[config.mk]
export PLATFORM = asap7
export DESIGN_NAME = sseg_scan_hex
export DESIGN_NICKNAME = d
export VERILOG_FILES = /design/src/rtl/sseg_scan_hex.sv
export SDC_FILE = /design/constraint.sdc
export NUM_CORES = 1
export LEC_CHECK = 0
export BUFFER_PORTS_ARGS = -buffer_cell BUFx2_ASAP7_75t_R
export CAP_MARGIN = 10
export CORE_MARGIN = 2.5
export CORE_UTILIZATION = 35
export CORNER = TC
export DETAILED_ROUTE_END_ITERATION = 8
export PLACE_DENSITY = 0.57
export REMOVE_ABC_BUFFERS = 1
export SLEW_MARGIN = 30
export SYNTH_ARGS = -nofsm -noshare
export SYNTH_HDL_FRONTEND = slang
export SYNTH_SLANG_ARGS = --single-unit
[constraint.sdc]
# times in ps, capacitances in fF
create_clock -name clk -period 315 [get_ports clk]
set_input_delay 0 -clock clk [delete_from_list [all_inputs] [get_ports clk]]
set_output_delay 0 -clock clk [all_outputs]
set_load 10 [all_outputs]
[src/rtl/sseg_scan_hex.sv]
// Time-multiplexed common-anode hex display driver: refresh prescaler, frame-synchronous
// input capture, per-digit blanking, decimal points and leading-zero suppression.
module sseg_scan_hex #(
  parameter int unsigned NDIG     = 4,
  parameter int unsigned PRESCALE = 50000
) (
  input  logic                 clk,
  input  logic                 clr,
  input  logic [4*NDIG-1:0]    x,
  input  logic [NDIG-1:0]      dp_in,
  input  logic [NDIG-1:0]      blank,
  input  logic                 lzb,
  input  logic                 en,
  output logic [NDIG-1:0]      an,
  output logic [6:0]           seg,
  output logic                 dp,
  output logic                 frame
);

  localparam int unsigned CW = (PRESCALE > 1) ? $clog2(PRESCALE) : 1;
  localparam int unsigned IW = (NDIG > 1) ? $clog2(NDIG) : 1;
  localparam logic [CW-1:0] CNT_MAX = CW'(PRESCALE - 1);
  localparam logic [IW-1:0] IDX_MAX = IW'(NDIG - 1);

  logic [CW-1:0]     r_cnt;
  logic [IW-1:0]     r_idx;
  logic              r_primed;
  logic [4*NDIG-1:0] r_x_s;
  logic [NDIG-1:0]   r_dp_s;
  logic [NDIG-1:0]   r_blank_s;
  logic              r_lzb_s;
  logic [NDIG-1:0]   r_an;
  logic [6:0]        r_seg;
  logic              r_dp;
  logic              r_frame;

  logic              w_tick;
  logic              w_load;
  logic [NDIG-1:0]   w_lz_dark;
  logic [3:0]        w_nib;
  logic              w_dark;
  logic              w_dp_sel;
  logic [6:0]        w_seg_dec;

  assign w_tick = en && (r_cnt == CNT_MAX);
  assign w_load = !r_primed || (w_tick && (r_idx == IDX_MAX));

  // A digit is LZ-dark when it and every more-significant shadow nibble is zero; digit 0 never is.
  always_comb begin
    logic w_zacc;
    w_lz_dark = '0;
    w_zacc    = 1'b1;
    for (int i = NDIG - 1; i >= 1; i--) begin
      w_zacc       = w_zacc && (r_x_s[4*i +: 4] == 4'h0);
      w_lz_dark[i] = r_lzb_s && w_zacc;
    end
  end

  assign w_nib    = 4'(r_x_s >> {r_idx, 2'b00});
  assign w_dp_sel = 1'(r_dp_s >> r_idx);
  assign w_dark   = 1'(r_blank_s >> r_idx) || 1'(w_lz_dark >> r_idx);

  always_comb begin
    w_seg_dec = 7'h7F;
    case (w_nib)
      4'h0: w_seg_dec = 7'h40;
      4'h1: w_seg_dec = 7'h79;
      4'h2: w_seg_dec = 7'h24;
      4'h3: w_seg_dec = 7'h30;
      4'h4: w_seg_dec = 7'h19;
      4'h5: w_seg_dec = 7'h12;
      4'h6: w_seg_dec = 7'h02;
      4'h7: w_seg_dec = 7'h78;
      4'h8: w_seg_dec = 7'h00;
      4'h9: w_seg_dec = 7'h10;
      4'hA: w_seg_dec = 7'h08;
      4'hB: w_seg_dec = 7'h03;
      4'hC: w_seg_dec = 7'h46;
      4'hD: w_seg_dec = 7'h21;
      4'hE: w_seg_dec = 7'h06;
      4'hF: w_seg_dec = 7'h0E;
      default: w_seg_dec = 7'h7F;
    endcase
  end

  // Prescaler and digit index; both hold while en is low.
  always_ff @(posedge clk or posedge clr) begin
    if (clr) begin
      r_cnt <= '0;
      r_idx <= '0;
    end else if (en) begin
      r_cnt <= w_tick ? '0 : r_cnt + CW'(1);
      if (w_tick) r_idx <= (r_idx == IDX_MAX) ? '0 : r_idx + IW'(1);
    end
  end

  // Shadow capture at frame boundaries so a frame never mixes old and new values.
  always_ff @(posedge clk or posedge clr) begin
    if (clr) begin
      r_primed  <= 1'b0;
      r_x_s     <= '0;
      r_dp_s    <= '0;
      r_blank_s <= '0;
      r_lzb_s   <= 1'b0;
      r_frame   <= 1'b0;
    end else begin
      r_frame <= w_load;
      if (w_load) begin
        r_primed  <= 1'b1;
        r_x_s     <= x;
        r_dp_s    <= dp_in;
        r_blank_s <= blank;
        r_lzb_s   <= lzb;
      end
    end
  end

  always_ff @(posedge clk or posedge clr) begin
    if (clr) begin
      r_an  <= '1;
      r_seg <= 7'h7F;
      r_dp  <= 1'b1;
    end else if (!en || w_dark) begin
      r_an  <= '1;
      r_seg <= 7'h7F;
      r_dp  <= 1'b1;
    end else begin
      r_an  <= ~(NDIG'(1) << r_idx);
      r_seg <= w_seg_dec;
      r_dp  <= ~w_dp_sel;
    end
  end

  assign an    = r_an;
  assign seg   = r_seg;
  assign dp    = r_dp;
  assign frame = r_frame;

endmodule

* Word-level counts from Yosys, hierarchy flattened
Memories as Yosys holds them, arrays and structs flattened.
Cells that the tools add are included.
** Word-level totals
- ROM bits :: 112
- Bits of input ports :: 28
- Output and inout bits :: 13
- Register bits after elaboration :: 57
- Memories kept :: 1
- Logic and storage cells :: 44
** Memories
- (no name shown) :: depth 16, bits a word 7, read ports 1, clocked after Yosys merged registers in 0, write ports 0, line 65 : case (w_nib)
** Cells by class
- Reductions and logical operators :: 16
- Add/sub/neg operators :: 2
- Bitwise gates (word level) :: 2
- Mux-type cells :: 5
- Shift-type cells :: 5
- Equal/unequal tests :: 2
** Operators by type and width (count)
- adder 16 x 1 -> 16 bit (second input constant) :: 1
- equality test 16 bit (second input constant) :: 1
- two-way mux 16 bit :: 1
- right shift 16 x 4 -> 4 bit :: 1
- zero test 4 bit :: 3
- right shift 4 x 2 -> 1 bit :: 3
- logical AND 1 bit :: 7
- two-way mux 7 bit :: 1
- two-way mux 4 bit :: 1
- inverter 4 bit :: 1
- << shifter 1 x 2 -> 4 bit (first input constant) :: 1
- logical OR 1 bit :: 3
- adder 2 x 1 -> 2 bit (second input constant) :: 1
- equality test 2 bit (second input constant) :: 1
- zero test 1 bit :: 2
- two-way mux 2 bit :: 1
- AND reduction 2 bit :: 1
- two-way mux 1 bit :: 1
- inverter 1 bit :: 1

* Logic depth before layout (Yosys ltp)
- Depth after elaboration :: 8
- Mapped depth :: 7
- Mapped depth without buffers :: 5

* Worst setup path after synthesis
No wires, ideal clock.
- Kind :: register to register
- Start point :: register r_cnt[4]
- End point :: register r_dp_s[2]
- Period minus slack after synthesis :: 302.9 ps
- Required time :: 296.3 ps
- Path buffers :: 2
- Stages on the path, launching flop included :: 8
- Setup time :: 18.7 ps
- Setup slack :: 12.1 ps
- Arrival :: 284.1 ps
- Cell sequence :: DFFASRHQNx1 -> NAND2x1 -> OR5x1 -> OR5x1 -> BUFx3 -> NAND2x2 -> BUFx4f -> AO21x2
** Between the ends
- Word-level cells in the longest chain between the ends :: 4
** RTL lines
- start: declaration :: line 25 : logic [CW-1:0] r_cnt;
- start signal: assignment :: line 92 : r_cnt <= w_tick ? '0 : r_cnt + CW'(1);
- equality test 16 bit :: line 45 : assign w_tick = en && (r_cnt == CNT_MAX);
- logical AND 1 bit :: line 45
- logical AND 1 bit :: line 46 : assign w_load = !r_primed || (w_tick && (r_idx == IDX_MAX));
- logical OR 1 bit :: line 46
- end signal: assignment :: line 111 : r_dp_s <= dp_in;
- end: declaration :: line 29 : logic [NDIG-1:0] r_dp_s;
Every way passes these cells.
A chain may end at the register's enable or synchronous reset.

* Worst setup path after layout
- Start point :: register r_cnt[13]
- End point :: register r_x_s[7]
** Between the ends
- Word-level cells in the longest chain between the ends :: 4
** RTL lines
- equality test 16 bit :: line 45
- logical AND 1 bit :: line 45
- logical AND 1 bit :: line 46
- logical OR 1 bit :: line 46
- end signal: assignment :: line 101 : r_x_s <= '0;
- end signal: assignment :: line 110 : r_x_s <= x;
- end: declaration :: line 28 : logic [4*NDIG-1:0] r_x_s;
Every way passes these cells.

==> impl_results.md <==
- CP cell instances: NAND2x1 -> OR5x1 -> OR5x1 -> NAND2x2 -> BUFx6f -> AO21x2
- Worst path arrival time: about 350 ps
- First-pass GRT wire length: approximately 1500 um
- Fin. Hold Viols: 0
- Setup total negative slack: 0 ps
- Length of the first detailed-routing pass in iterations: 4
- Vias per Instance: 5.69
- GPL Wtd Cong: between 0.5 and 0.6
- Routed len/inst: ~1.6 um
- Unique masters post-synth: 31
- Number of buffers added for setup after CTS: 0
- Leak: approximately 41 nW
- Iter 0 DRT Violations: between 40 and 50
- Post-synth top flop: DFFASRHQNx1
- Fraction of layout cells with a size suffix above 1: 0.469
- Flops & latches, synth: 57
- WP buf/inv: 1
- Grt ovf: 0
- Hpwl dp: around 630 um
- Rows: 40
- Gates resized, CTS repair: 0
- Root Buffer: BUFx4
- Starting Density: 0.365
- Most frequent cells in the layout: 121 x BUFx2, 58 x TIEHIx1, 57 x DFFASRHQNx1
- Clock buffer depth: 2
- Reg2reg start: r_cnt[13]$_DFFE_PP0P_
- Die Span Y: 16.2 um
- Routed vias: 3246
- Latest clock arrival within the worst-skew pair: approximately 62 ps
- Mapped Area: around 44 sq um
- CP Max Fanout: 26
- Synth Instances: approximately 290
- Setup Skew: ~4.7 ps
- Syn avg cell area: approximately 0.15 sq um
- WL final: between 800 and 900 um
- Worst hold slack: between 6 and 7 ps
- Setup crit end kind: flip-flop
- Worst Setup Start Kind: flip-flop
- Area of the core: 120 sq um
- Vias in the first global route: ~3100
- Clk slew on worst S/H paths: ~21 ps
- Die ar.: 261 sq um
- TritonCTS clock tree: done
- Min cycle time layout: approximately 300 ps
- Final Max Slew Viols: 0
- Layout area overhead: 36.2%
- Horiz. Die Dim: about 16 um
- Warnings from Yosys: 1
- Status: finished, final reports clean
- Least-Margin Pin Slew: approximately 170 ps
- Min-Delay Path Class: in2async
- N_diodes: 0
- DRT antenna net count: 0
- Most common cell after layout, fill and taps aside: BUFx2
- Final #Nets: 513
- CP Class: reg2reg
- Delay-heaviest family, CP: simple AND/OR/NAND/NOR gates
- Worst path slowest cell: DFFASRHQNx1
- R2r endpoint: r_x_s[7]$_DFFE_PP0P_
- Max stage delay on crit path: approximately 70 ps
- Register-to-Register Path Depth: 6
- Critical Path RT: roughly 360 ps
- Global Route Usage Sum: 0.0422
- Final setup fails: 0
- Pwr dens: about 10000 nW/um^2
- Reg2Reg Setup Slack: 14 ps
- Design area: slightly below 60 sq um
- H-tree lvl count: 3
- Placed Area: between 50 and 60 sq um
- CTS buffer count: 9
- Crit path top cell by count: OR5x1
- Final period util: 0.955
- I/O pins: 41
- Fmax: ~3.3 GHz
- Async SR Flop Fraction: 1.00
- Max IR drop VDD: about 0.0062 V
- Max_cap viols: 0
- Worst slew margin: 0.482
- Unrepaired setup endpoints after global routing: no
- Register area share after synthesis: 0.496
- Drc violations: 0
- Largest net degree at the start of global routing: 35
- Total clock sinks: 57
- Buffers on Ports: 40
[final cells by class]
| cell class | instances | area (sq um) |
|---|---|---|
| inverters | 47 | 2.07 |
| multi-input cells | 175 | 18.7 |
| flip-flops and latches | 57 | 21.6 |
| clock buffers | 13 | 1.57 |
| well taps | 80 | 2.33 |
| tie cells | 58 | 2.54 |
| fillers | 640 | 60.2 |
| repair buffers | 137 | 10.3 |
| clock inverters | 3 | 0.248 |
[per-stage QoR]
step                setup slack, ps  power, mW  cells   util
floorplan                     -70.7      0.369    337      -
global placement               22.3      0.402    474  0.432
detailed placement             19.9      0.404    474  0.432
CTS                            15.6      0.596    569  0.496
global route                   5.54      0.615    570  0.496
finish                         14.0      0.593    570  0.496
[synthesized netlist by cell type (2+ instances only)]
cell | number | area, sq um
AND2x2 | 20 | 1.75
AND3x1 | 30 | 2.62
AND4x1 | 5 | 0.510
AND5x1 | 2 | 0.233
AO211x2 | 7 | 1.63
AO21x1 | 10 | 0.875
AO21x2 | 19 | 1.94
AO221x1 | 2 | 0.292
AOI21x1 | 2 | 0.233
BUFx2 | 8 | 0.583
BUFx3 | 4 | 0.350
DFFASRHQNx1 | 57 | 21.6
INVx1 | 47 | 2.06
NAND2x1 | 14 | 1.22
NOR2x1 | 2 | 0.175
OA211x2 | 10 | 1.17
OAI21x1 | 4 | 0.467
OR2x2 | 6 | 0.525
OR3x1 | 13 | 1.14
OR4x1 | 6 | 0.612
OR5x1 | 7 | 0.816
XNOR2x2 | 3 | 0.481
XOR2x2 | 8 | 1.28
[state kept, by name, indices dropped and copies added (netlist names), 2 cells and up]
| signal | count |
|---|---|
| r_x_s | 16 |
| r_dp_s | 4 |
| seg | 7 |
| r_cnt | 16 |
| an | 4 |
| r_blank_s | 4 |
| r_idx | 2 |
[worst max path at each step]
stage | slack (ps) | depth (start not counted) | end | from
global placement | 22 | 6 | r_x_s[7]$_DFFE_PP0P_ | r_cnt[13]$_DFFE_PP0P_
CTS | 16 | 6 | r_x_s[15]$_DFFE_PP0P_ | r_cnt[13]$_DFFE_PP0P_
finish | 14 | 6 | r_x_s[7]$_DFFE_PP0P_ | r_cnt[13]$_DFFE_PP0P_
global route | 6 | 6 | r_x_s[15]$_DFFE_PP0P_ | r_cnt[13]$_DFFE_PP0P_
detailed placement | 20 | 6 | r_x_s[0]$_DFFE_PP0P_ | r_cnt[13]$_DFFE_PP0P_
floorplan | -71 | 5 | seg[3]$_DFF_PP1_ | r_idx[0]$_DFFE_PP0P_
[kinds of logic (layout without fill, tap and decap cells)]
logic type               Yosys count  count (layout)  synth area share
AND/OR/NAND/NOR                  106             106             0.224
buffers and inverters             61             200            0.0746
AO/OA/AOI/OAI                     57              57             0.161
flip-flops                        57              57             0.496
XOR/XNOR                          11              11            0.0405
adder cells (fa/ha/maj)            1               1           0.00301
other                              1              58           0.00100
[power by group]
group,internal [mW],switching [mW]
clock network,0.0954,0.0828
logic,0.0907,0.0785
registers,0.220,0.0260
total,0.406,0.187
[repair_timing]
item | in CTS | in global routing
setup endpoints to repair | 0 | 0
endpoints found under the hold margin | 48 | 1
hold buffers | 79 | 1
[worst reg2reg max path: stages (launching register included)]
cell,delay [ps]
DFFASRHQNx1,72
NAND2x1,13
OR5x1,54
OR5x1,64
NAND2x2,17
BUFx6f,30
AO21x2,34
[layer usage]
metal | GRT usage | vias up | routed length (um)
M5 | 0.0160 | 0 | 29
M6 | 0 | 0 | 0
M1 | - | 1320 | -
M4 | 0.0174 | 21 | 77
M7 | 0 | - | 0
M2 | 0.0965 | 1789 | 378
M3 | 0.0771 | 116 | 404
No activity file was read; power rests on OpenSTA's default activity.
